### src/rtl/param_seq_mult.sv
// Sequential shift-add multiplier with signed/unsigned operands.
// One ITER edge per significant multiplier bit, then a FIX edge applies the sign.
module param_seq_mult #(
  parameter int WIDTH = 8
) (
  input  logic               SYS_CLOCK,
  input  logic               FSM_ARESET,
  input  logic               GO,
  input  logic               SIGNED_MODE,
  input  logic [WIDTH-1:0]   A,
  input  logic [WIDTH-1:0]   B,
  output logic [2*WIDTH-1:0] F_REG,
  output logic               BUSY,
  output logic               DONE
);

  localparam int PW = 2 * WIDTH;
  localparam int CW = $clog2(WIDTH + 1);

  typedef enum logic [1:0] {IDLE, ITER, FIX} state_t;

  state_t           state_q, state_d;
  logic [PW-1:0]    mcand_q, mcand_d;
  logic [PW-1:0]    acc_q, acc_d;
  logic [PW-1:0]    f_reg_q, f_reg_d;
  logic [WIDTH-1:0] mplier_q, mplier_d;
  logic [CW-1:0]    cnt_q, cnt_d;
  logic             neg_q, neg_d;
  logic             done_q, done_d;

  logic [WIDTH-1:0] a_mag;
  logic [WIDTH-1:0] b_mag;
  logic [WIDTH-1:0] mplier_shr;

  // Magnitude of the most negative value wraps to 2^(WIDTH-1), which is exact as unsigned.
  assign a_mag      = (SIGNED_MODE && A[WIDTH-1]) ? (~A + WIDTH'(1)) : A;
  assign b_mag      = (SIGNED_MODE && B[WIDTH-1]) ? (~B + WIDTH'(1)) : B;
  assign mplier_shr = mplier_q >> 1;

  always_comb begin
    state_d  = state_q;
    mcand_d  = mcand_q;
    acc_d    = acc_q;
    f_reg_d  = f_reg_q;
    mplier_d = mplier_q;
    cnt_d    = cnt_q;
    neg_d    = neg_q;
    done_d   = 1'b0;
    case (state_q)
      IDLE: begin
        if (GO) begin
          mcand_d  = {{WIDTH{1'b0}}, a_mag};
          mplier_d = b_mag;
          acc_d    = '0;
          neg_d    = SIGNED_MODE & (A[WIDTH-1] ^ B[WIDTH-1]);
          cnt_d    = '0;
          state_d  = (b_mag == '0) ? FIX : ITER;
        end
      end
      ITER: begin
        if (mplier_q[0]) begin
          acc_d = acc_q + mcand_q;
        end
        mcand_d  = mcand_q << 1;
        mplier_d = mplier_shr;
        cnt_d    = cnt_q + CW'(1);
        // Stop as soon as no multiplier bits remain; the count guard bounds it at WIDTH edges.
        if ((mplier_shr == '0) || (cnt_q == CW'(WIDTH - 1))) begin
          state_d = FIX;
        end
      end
      FIX: begin
        f_reg_d = neg_q ? (~acc_q + PW'(1)) : acc_q;
        done_d  = 1'b1;
        state_d = IDLE;
      end
      default: begin
        state_d = IDLE;
      end
    endcase
  end

  always_ff @(posedge SYS_CLOCK) begin
    if (FSM_ARESET) begin
      state_q  <= IDLE;
      mcand_q  <= '0;
      acc_q    <= '0;
      f_reg_q  <= '0;
      mplier_q <= '0;
      cnt_q    <= '0;
      neg_q    <= 1'b0;
      done_q   <= 1'b0;
    end else begin
      state_q  <= state_d;
      mcand_q  <= mcand_d;
      acc_q    <= acc_d;
      f_reg_q  <= f_reg_d;
      mplier_q <= mplier_d;
      cnt_q    <= cnt_d;
      neg_q    <= neg_d;
      done_q   <= done_d;
    end
  end

  assign F_REG = f_reg_q;
  assign DONE  = done_q;
  assign BUSY  = (state_q != IDLE);

endmodule
### config.mk
export PLATFORM = asap7
export DESIGN_NAME = param_seq_mult
export DESIGN_NICKNAME = d
export VERILOG_FILES = /design/src/rtl/param_seq_mult.sv
export SDC_FILE = /design/constraint.sdc
export NUM_CORES = 1
export LEC_CHECK = 0
export BUFFER_PORTS_ARGS = -buffer_cell BUFx4_ASAP7_75t_R
export CAP_MARGIN = 20
export CORE_UTILIZATION = 54
export CORNER = BC
export CTS_CLUSTER_DIAMETER = 40
export DETAILED_ROUTE_END_ITERATION = 7
export PLACE_DENSITY = 0.75
export SYNTH_ARGS = -nofsm -noshare
export SYNTH_HDL_FRONTEND = slang
export SYNTH_SLANG_ARGS = --single-unit
### constraint.sdc
# times in ps, capacitances in fF
create_clock -name SYS_CLOCK -period 290 [get_ports SYS_CLOCK]
set_input_delay 58 -clock SYS_CLOCK [delete_from_list [all_inputs] [get_ports SYS_CLOCK]]
set_output_delay 58 -clock SYS_CLOCK [all_outputs]
set_load 2 [all_outputs]
# Word-level counts from Yosys, hierarchy flattened

Cells that the tools add are included.

Register bits: 64
Output and inout port bits: 18
Input bits: 20
Word-level logic and storage cells: 53

$add $sub $neg: 5
Reductions and logical operators: 12
Muxes and demuxes: 17
Equality and inequality tests: 6
Bitwise logic cells: 5

Operator list:

| kind                                           | count |
|---|---|
| 2-to-1 mux 16 bit                              | 4 |
| one-hot mux 16 bit (2 select lines)            | 2 |
| 2-to-1 mux 8 bit                               | 3 |
| adder 16 x 1 -> 16 bit (second input constant) | 1 |
| adder 16 bit                                   | 1 |
| adder 8 x 1 -> 8 bit (second input constant)   | 2 |
| logical NOT 8 bit                              | 2 |
| inverter 16 bit                                | 1 |
| inverter 8 bit                                 | 2 |
| one-hot mux 8 bit (2 select lines)             | 1 |
| one-hot mux 4 bit (2 select lines)             | 1 |
| 2-to-1 mux 2 bit                               | 3 |
| inequality test 2 bit (second input constant)  | 3 |
| AND reduction 2 bit                            | 3 |
| adder 4 x 1 -> 4 bit (second input constant)   | 1 |
| == test 4 x 3 -> 1 bit (second input constant) | 1 |
| 2-to-1 mux 4 bit                               | 1 |
| one-hot mux 2 bit (2 select lines)             | 1 |
| nonzero test 2 bit                             | 2 |
| AND reduction 3 bit                            | 1 |
| == test 2 x 1 -> 1 bit (second input constant) | 1 |
| == test 2 bit (second input constant)          | 1 |
| logical AND 1 bit                              | 2 |
| logical NOT 2 bit                              | 1 |
| 4 further kinds                                | 4 |

# Longest topological paths before layout

Gate-level depths: netlist of run 1.

Word-level depth: 7
Gate-level depth with buffers: 9
Gate-level depth less buffers: 9

# Least setup slack after synthesis of run 1

Ideal clock, no wire load.

Path type: register to register
Start: register acc_q[1]
End: register acc_q[14]
Setup time: 9.2 ps
Stages on the path, launching flop included: 10
Clock period less this slack: 255.5 ps
Arrival time: 246.3 ps
Slack: 34.5 ps
Buffers on the path: 0
Required time: 280.8 ps
Path through: DFFHQNx1 > INVx1 > FAx1 > MAJx2 > MAJx2 > OA211x2 > OA21x2 > AND4x1 > OR5x1 > AO32x1

Longest elaborated chain between the ends: 3

Ends and longest elaborated chain:

| what                                | RTL line | source |
|---|---|---|
| start, declared                     | 24       | `logic [PW-1:0] acc_q, acc_d;` |
| start signal, assigned              | 87       | `acc_q <= '0;` |
| start signal, assigned              | 96       | `acc_q <= acc_d;` |
| adder 16 bit                        | 62       | `acc_d = acc_q + mcand_q;` |
| 2-to-1 mux 16 bit                   | 61       | `if (mplier_q[0]) begin` |
| one-hot mux 16 bit (2 select lines) | 49       | `case (state_q)` |

Every way passes these cells. The select of a mux whose other input is x is not followed.
A chain may end at the register's enable or synchronous reset.

# Worst setup path after layout of run 1

Start: register mcand_q[1]
End: register acc_q[14]

Longest elaborated chain between the ends: 3

Ends and longest elaborated chain:

| what                                | RTL line | source |
|---|---|---|
| start, declared                     | 23       | `logic [PW-1:0] mcand_q, mcand_d;` |
| start signal, assigned              | 95       | `mcand_q <= mcand_d;` |
| adder 16 bit                        | 62       |  |
| 2-to-1 mux 16 bit                   | 61       |  |
| one-hot mux 16 bit (2 select lines) | 49       |  |

Every way passes these cells. The select of a mux whose other input is x is not followed.

==> metrics.md, run 1 <==
| Metric | Value |
|---|---|
| Setup TNS | `0 ps` |
| DR DRC count | `0` |
| Max_cap viols | `0` |
| Worst Path Max Fanout | `4` |
| RSZ-0062 raised after global routing | `no` |
| Yosys top cell area share | `0.286` |
| Period utilization | `0.873` |
| Worst setup SP type | `flip-flop` |
| Clock power frac | `0.297` |
| Cell area power density | `11,100 mW/mm2` |
| M2 Usage GRT | `0.195` |
| Sink Count | `64` |
| Initial detailed-routing violation count | `104` |
| Pins Over Slew Limit | `0` |
| Area delta synth->final | `8.10%` |
| Die Area | `169 um2` |
| Final Critical Period | `approximately 250 ps` |
| Internal Power | `563 uW` |
| Final ANT Viol Nets | `0` |
| Filler Cell Count | `between 600 and 700` |
| # hold bufs at CTS | `0` |
| Leakage | `0.0488 uW` |
| Die H | `between 10 and 15 um` |
| Slew at the pin with the worst max-slew slack | `128 ps` |
| First-pass GRT wire length | `1.94 mm` |
| Detailed Route WL | `between 1 and 1.5 mm` |
| Clk slew on worst S/H paths | `15 ps` |
| Final GP Congestion | `0.601` |
| Critical Path Sink Type | `flip-flop` |
| Biggest area consumer among synthesized cells | `DFFHQNx1` |
| Area of the multi-input gates | `41.2 um2` |
| Routed vias | `around 4,600` |
| #FFs+latches synth | `64` |
| Worst-case clock buffer depth | `2` |
| VDD IR max | `5470 uV` |
| Async set-reset flop share out of synthesis | `0` |
| Largest net degree at the start of global routing | `29` |
| Post-Syn Nets | `~540` |
| Antenna diodes | `0` |
| Setup Buffers After CTS | `0` |
| Final Util | `0.596` |
| Core area | `118 um2` |
| Sw Pwr | `218 uW` |
| Yosys warnings | `1` |
| Run status | `completed` |
| # IOs | `38` |
| Library cells used by synthesis | `37` |
| Max-slew headroom | `0.599` |
| CTS tree | `built` |
| Register Area | `18.7 um2` |
| Final #Nets | `554` |
| Wire per inst | `~1.9 um` |
| Synth top area cells | `DFFHQNx1 29%, XNOR2x2 6.6%, OA21x2 5.6%, OA211x2 5.0%, XOR2x2 4.7%` |
| M4 Track Usage GR | `0.0304` |
| CP Class | `flip-flop to flip-flop` |
| Buffers on Ports | `37` |
| Chip Width | `13.0 um` |
| GRT Resource Usage Total | `0.0895` |
| GRT overflow | `0` |
| Fmax | `3.95 GHz` |
| Clock root cell | `BUFx4` |
| Vias/cell | `7.50` |
| Cell count after synthesis | `515` |
| Most frequent cells in the layout | `64 x DFFHQNx1, 46 x BUFx4, 45 x INVx1` |
| Share of layout cells above drive strength 1 | `0.432` |
| Register area share after synthesis | `0.286` |
| GR peak layer | `M2` |
| Data arrival, critical path | `298 ps` |
| Dpl hpwl | `880 um` |
| Dominant synthesized flop cell | `DFFHQNx1` |
| Final Setup Violations | `0` |
| # rows | `40` |
| CTS H-tree lvls | `3` |
| Sw Ratio | `0.279` |
| CTS buffer count | `9` |
| Leading cell type in the layout, fill and taps excluded | `DFFHQNx1` |
| Worst Clk Skew | `2.52 ps` |
| GR Util M3 | `0.187` |
| Critical Path RT | `335 ps` |
| HP Class | `input port to flip-flop` |
| Reg power frac | `0.478` |
| Post-CTS Resized | `0` |
| Hold Vio Cnt, Final | `0` |
| DRT Pass-1 Iters | `6` |
| Number of global-route vias before repair | `4,287` |
| Post-layout worst setup margin | `between 30 and 40 ps` |
| Mapped Area | `between 60 and 70 um2` |
| Mean Syn Cell Area | `0.127 um2` |
| Starting Density | `0.552` |
| Pre-CTS WS | `about 35 ps` |
| Logic pwr share | `0.225` |
| Worst-Skew Late Latency | `approximately 46 ps` |
| Worst hold slack | `32.3 ps` |
## cells by family after synthesis
family                   share of synthesized area
XOR/XNOR                                     0.126
AO/OA/AOI/OAI                                0.263
AND/OR/NAND/NOR                              0.215
buffers and inverters                       0.0837
flip-flops                                   0.286
adder cells (fa/ha/maj)                     0.0252
## critical path: stages, from the launching register on
cell and delay, ps:
DFFHQNx1 45, INVx1 17, FAx1 21, MAJx2 25, MAJx2 25, OA211x2 26
OA21x2 22, AND4x1 14, OR5x1 31, AO32x1 23
## flip-flops by register name (all words and copies together) (netlist names)
name / cells
F_REG: 16
acc_q: 16
mcand_q: 16
mplier_q: 8
cnt_q: 4
state_q: 2
DONE: 1
neg_q: 1
## power groups by stage
stage | logic, uW | clock network [uW] | registers (uW)
CTS | 176 | 232 | 374
global route | 183 | 244 | 375
detailed placement | 176 | 0 | 385
global placement | 174 | 0 | 385
finish | 176 | 232 | 374
floorplan | 150 | 0 | 379
## synth_stat cells, types with 6 or more instances
cell / instances
DFFHQNx1: 64
INVx1: 45
BUFx2: 38
OA21x2: 36
AO21x1: 31
NOR2x1: 30
OA211x2: 28
XNOR2x2: 27
OR3x1: 24
AND3x1: 22
NAND2x1: 21
XOR2x2: 19
AND2x2: 17
OR2x2: 14
MAJx2: 11
OAI22x1: 11
AND4x1: 9
OA222x2: 9
AO32x1: 6
OR4x1: 6
## layout make-up
cell class	count	share of cell area
Multi-Input combinational cell	362	0.583
Sequential cell	64	0.264
Tap cell	80	0.0330
Timing Repair Buffer	51	0.0708
Clock buffer	13	0.0207
Inverter	45	0.0279
## stage by stage
| stage | std cells | instance area (um2) | power, uW |
|---|---|---|---|
| after floorplan | 515 | 65.3 | 528 |
| after global placement | 602 | 69.1 | 559 |
| after detailed placement | 602 | 69.1 | 561 |
| after CTS | 615 | 70.6 | 782 |
| after global routing | 615 | 70.6 | 802 |
| final | 615 | 70.6 | 782 |
## worst paths after layout
kind,from,to,slack [ps],cells after the start
worst max-delay path,mcand_q[1],acc_q[14],37,9
worst min-delay path,A[0],mcand_q[0],32,3
worst max register to register,mcand_q[1],acc_q[14],37,9
worst min register to register,mplier_q[0],mplier_q[0],44,1
## metal layers
metal | up-vias | wire (um)
M4 | 27 | 111
M6 | 0 | 0
M2 | 2541 | 438
M7 | - | 0
M1 | 1833 | -
M5 | 0 | 22
M3 | 214 | 604
(Power assumes the default switching activity.)
==> run 2: changes to the inputs <==
Settings changed: CORE_UTILIZATION 54 to 61, PLACE_DENSITY 0.75 to 0.82.
==> metrics.md, run 2 (synthesized netlist as in run 1, its figures left out) <==
| Metric | Value |
|---|---|
| Worst Path Max Fanout | `4` |
| Setup TNS | `0 ps` |
| DR DRC count | `0` |
| Final GP Congestion | `approximately 0.58` |
| Leading cell type in the layout, fill and taps excluded | `DFFHQNx1` |
| Slew at the pin with the worst max-slew slack | `108 ps` |
| # hold bufs at CTS | `0` |
| Area delta synth->final | `7.66%` |
| GRT overflow | `0` |
| Number of global-route vias before repair | `4,332` |
| CTS buffer count | `9` |
| Core area | `106 um2` |
| Leakage | `approximately 0.049 uW` |
| Die H | `12.3 um` |
| VDD IR max | `4600 uV` |
| HP Class | `input port to flip-flop` |
| CP Class | `flip-flop to flip-flop` |
| Cell area power density | `around 11,000 mW/mm2` |
| Share of layout cells above drive strength 1 | `0.434` |
| Chip Width | `12.3 um` |
| Worst setup SP type | `flip-flop` |
| Logic pwr share | `0.232` |
| Buffers on Ports | `37` |
| First-pass GRT wire length | `approximately 1.9 mm` |
| Internal Power | `532 uW` |
| # rows | `38` |
| Worst Clk Skew | `around 3.8 ps` |
| Worst-Skew Late Latency | `46 ps` |
| Antenna diodes | `0` |
| Critical Path Sink Type | `flip-flop` |
| Sw Ratio | `0.297` |
| Placed Instances | `597` |
| Pins Over Slew Limit | `0` |
| DRT Pass-1 Iters | `4` |
| CTS tree | `built` |
| Critical Path RT | `335 ps` |
| Final #Nets | `553` |
| Clock power frac | `0.278` |
| Final ANT Viol Nets | `0` |
| Run status | `completed` |
| Final non-filler cell total | `613` |
| Period utilization | `0.874` |
| Routed vias | `about 4,600` |
| Final Critical Period | `between 200 and 300 ps` |
| # IOs | `38` |
| Most frequent cells in the layout | `64 x DFFHQNx1, 45 x INVx1, 37 x BUFx4` |
| Largest net degree at the start of global routing | `31` |
| Worst reg-to-reg setup slack | `37 ps` |
| Max-slew headroom | `0.663` |
| Clk slew on worst S/H paths | `between 20 and 25 ps` |
| Initial detailed-routing violation count | `131` |
| Hold Vio Cnt, Final | `0` |
| Final Setup Violations | `0` |
| Starting Density | `0.617` |
| Detailed Route WL | `1.15 mm` |
| Data arrival, critical path | `~300 ps` |
| Worst-case clock buffer depth | `2` |
| Sink Count | `64` |
| CTS H-tree lvls | `3` |
| GRT Resource Usage Total | `0.0960` |
| Wire per inst | `1.87 um` |
| RSZ-0062 raised after global routing | `no` |
| Reg power frac | `0.490` |
| Die Area | `152 um2` |
| Post-CTS Resized | `0` |
| Sw Pwr | `225 uW` |
| Fmax | `slightly below 4 GHz` |
| Max_cap viols | `0` |
| Setup Buffers After CTS | `0` |
| Vias/cell | `approximately 7.5` |
| Clock root cell | `BUFx2` |
| Dpl hpwl | `847 um` |
run 2: cell count changes in the layout (fill, tap and decap cells not counted):
cell    previous run  this run
BUFx4f             2         1
BUFx4             46        37
INVx3              0         2
BUFx3             14        13
BUFx2              1        12
run 2: per-stage QoR:
stage | cell area [um2] | power [uW] | hold WS [ps] | worst slack (ps) | utilization
2_1_floorplan | 65.3 | 528 | 41.0 | 34.5 | -
3_3_place_gp | 68.9 | 558 | 42.8 | 39.3 | 0.651
3_5_place_dp | 68.9 | 560 | 43.9 | 34.3 | 0.651
4_1_cts | 70.3 | 759 | 29.4 | 37.7 | 0.664
5_1_grt | 70.3 | 778 | 28.3 | 30.9 | 0.664
6_report | 70.3 | 757 | 31.1 | 36.5 | 0.664
run 2: final cells by class:
cell class                      count  area [um2]
Multi-Input combinational cell    362        41.2
Sequential cell                    64        18.7
Clock buffer                       14        1.22
Timing Repair Buffer               50        4.91
Tap cell                           76        2.22
Fill cell                         567        35.5
Inverter                           45        1.97
Clock inverter                      2       0.146
run 2: per-layer routing:
layer  GRT usage  wire length (um)  vias to the layer above
M7             0                 0                        -
M6             0                 3                        0
M5        0.0268                24                        3
M4        0.0222               102                       23
M3         0.205               591                      222
M2         0.211               424                     2495
M1             -                 -                     1837
run 2: power groups by stage:
stage	combinational, uW	sequential (uW)	clock [uW]
2_1_floorplan	150	379	0
3_3_place_gp	174	384	0
3_5_place_dp	175	385	0
4_1_cts	175	371	212
5_1_grt	183	372	223
6_report	175	371	211
run 2: path summary, 6_finish.rpt:
kind / from / endpoint / depth (start not counted)
max: mcand_q[0] / acc_q[14] / 9
min: A[0] / mcand_q[0] / 3
max reg2reg: mcand_q[0] / acc_q[14] / 9
min reg2reg: mplier_q[0] / mplier_q[0] / 1
run 2: worst max-delay path: stages, from the launching register on:
cell      delay, ps
DFFHQNx1         48
NOR2x1           14
FAx1             21
MAJx2            25
MAJx2            24
OA211x2          26
OA21x2           23
AND4x1           15
OR5x1            31
AO32x1           23
==> run 3: changes to the inputs <==
Settings changed: RECOVER_POWER set to 25.
==> metrics.md, run 3 (synthesized netlist as in run 1, its figures left out) <==
| Metric | Value |
|---|---|
| Run status | `completed` |
| Core area | `106 um2` |
| Max-slew headroom | `0.668` |
| Wire per inst | `1.87 um` |
| Routed vias | `4,585` |
| HP Class | `input port to flip-flop` |
| Setup TNS | `0 ps` |
| Data arrival, critical path | `299 ps` |
| Sink Count | `64` |
| Die Area | `152 um2` |
| Setup Buffers After CTS | `0` |
| Final Critical Period | `254 ps` |
| First-pass GRT wire length | `1.92 mm` |
| Antenna diodes | `0` |
| Die H | `12.3 um` |
| M2 Usage GRT | `0.211` |
| Worst hold slack | `30.5 ps` |
| Final non-filler cell total | `613` |
| Filler Cell Count | `566` |
| RSZ-0062 raised after global routing | `no` |
| Pins Over Slew Limit | `0` |
| Critical Path RT | `335 ps` |
| GR peak layer | `M2` |
| Max_cap viols | `0` |
| Final Util | `0.664` |
| Fmax | `3.94 GHz` |
| M4 Track Usage GR | `0.0222` |
| Worst Path Max Fanout | `4` |
| Clock root cell | `BUFx2` |
| Number of global-route vias before repair | `around 4,300` |
| Critical Path Sink Type | `flip-flop` |
| Vias/cell | `7.48` |
| Placed Instances | `597` |
| GRT Resource Usage Total | `0.0960` |
| Worst setup SP type | `flip-flop` |
| Hold Vio Cnt, Final | `0` |
| # rows | `38` |
| Most frequent cells in the layout | `64 x DFFHQNx1, 45 x INVx1, 37 x BUFx4` |
| Final GP Congestion | `around 0.6` |
| Final Setup Violations | `0` |
| CP Class | `flip-flop to flip-flop` |
| Post-layout worst setup margin | `36.3 ps` |
| Share of layout cells above drive strength 1 | `0.434` |
| Cell area power density | `10,800 mW/mm2` |
| Dpl hpwl | `between 800 and 900 um` |
| VDD IR max | `4610 uV` |
| Detailed Route WL | `between 1 and 1.5 mm` |
| GR Util M3 | `0.205` |
| Period utilization | `0.875` |
| Largest net degree at the start of global routing | `31` |
| Chip Width | `12.3 um` |
| CTS H-tree lvls | `3` |
| CTS tree | `built` |
| Slew at the pin with the worst max-slew slack | `106 ps` |
| Post-CTS Resized | `0` |
| Initial detailed-routing violation count | `124` |
| Leakage | `0.0485 uW` |
| DRT Pass-1 Iters | `5` |
| Register Area | `~19 um2` |
| Worst Clk Skew | `between 3 and 4 ps` |
| Worst-Skew Late Latency | `47 ps` |
| # IOs | `38` |
| Area of the multi-input gates | `41.2 um2` |
| Leading cell type in the layout, fill and taps excluded | `DFFHQNx1` |
| Final #Nets | `553` |
| Clk slew on worst S/H paths | `24 ps` |
| Buffers on Ports | `37` |
| GRT overflow | `0` |
| # hold bufs at CTS | `0` |
| Final ANT Viol Nets | `0` |
| Pre-CTS WS | `34.3 ps` |
| Area delta synth->final | `7.61%` |
| Starting Density | `0.617` |
| Worst-case clock buffer depth | `2` |
| CTS buffer count | `9` |
| DR DRC count | `0` |
[run 3: changes by cell type in the layout (fill, tap and decap cells not counted)]
cell	delta
BUFx3	-2
BUFx2	+2
[run 3: path summary, 6_finish.rpt]
path | cells after the start | from | slack, ps | endpoint
max | 9 | mcand_q[0] | 36 | acc_q[14]
min | 3 | A[0] | 30 | mcand_q[0]
max reg2reg | 9 | mcand_q[0] | 36 | acc_q[14]
min reg2reg | 1 | mplier_q[0] | 44 | mplier_q[0]
[run 3: layout make-up]
class	count	area share
Multi-Input combinational cell	362	0.586
Sequential cell	64	0.266
Timing Repair Buffer	50	0.0695
Tap cell	76	0.0315
Inverter	45	0.0280
Clock buffer	14	0.0174
Clock inverter	2	0.00207
[run 3: routing by layer]
metal  wire length [um]  part of all wire  up-vias
M2                  424              0.37     2508
M7                    0                 0        -
M4                  107             0.093       22
M6                    0                 0        0
M3                  593              0.52      218
M1                    -                 -     1837
M5                   24             0.021        0
[run 3: power by group]
part | internal (uW) | total, uW | switching [uW]
Combinational | 89.2 | 175 | 85.9
Clock | 89.2 | 212 | 122
Sequential | 353 | 371 | 17.8
Total | 532 | 758 | 226
[run 3: worst max-delay path: stages, from the launching register on]
cell and delay, ps:
DFFHQNx1 48, NOR2x1 14, FAx1 21, MAJx2 25, MAJx2 24, OA211x2 26
OA21x2 23, AND4x1 15, OR5x1 31, AO32x1 23
[run 3: stage by stage]
stage	total power (uW)	area (um2)
4_1_cts	759	70.3
3_5_place_dp	560	68.9
3_3_place_gp	558	68.9
6_report	758	70.3
2_1_floorplan	528	65.3
5_1_grt	778	70.3
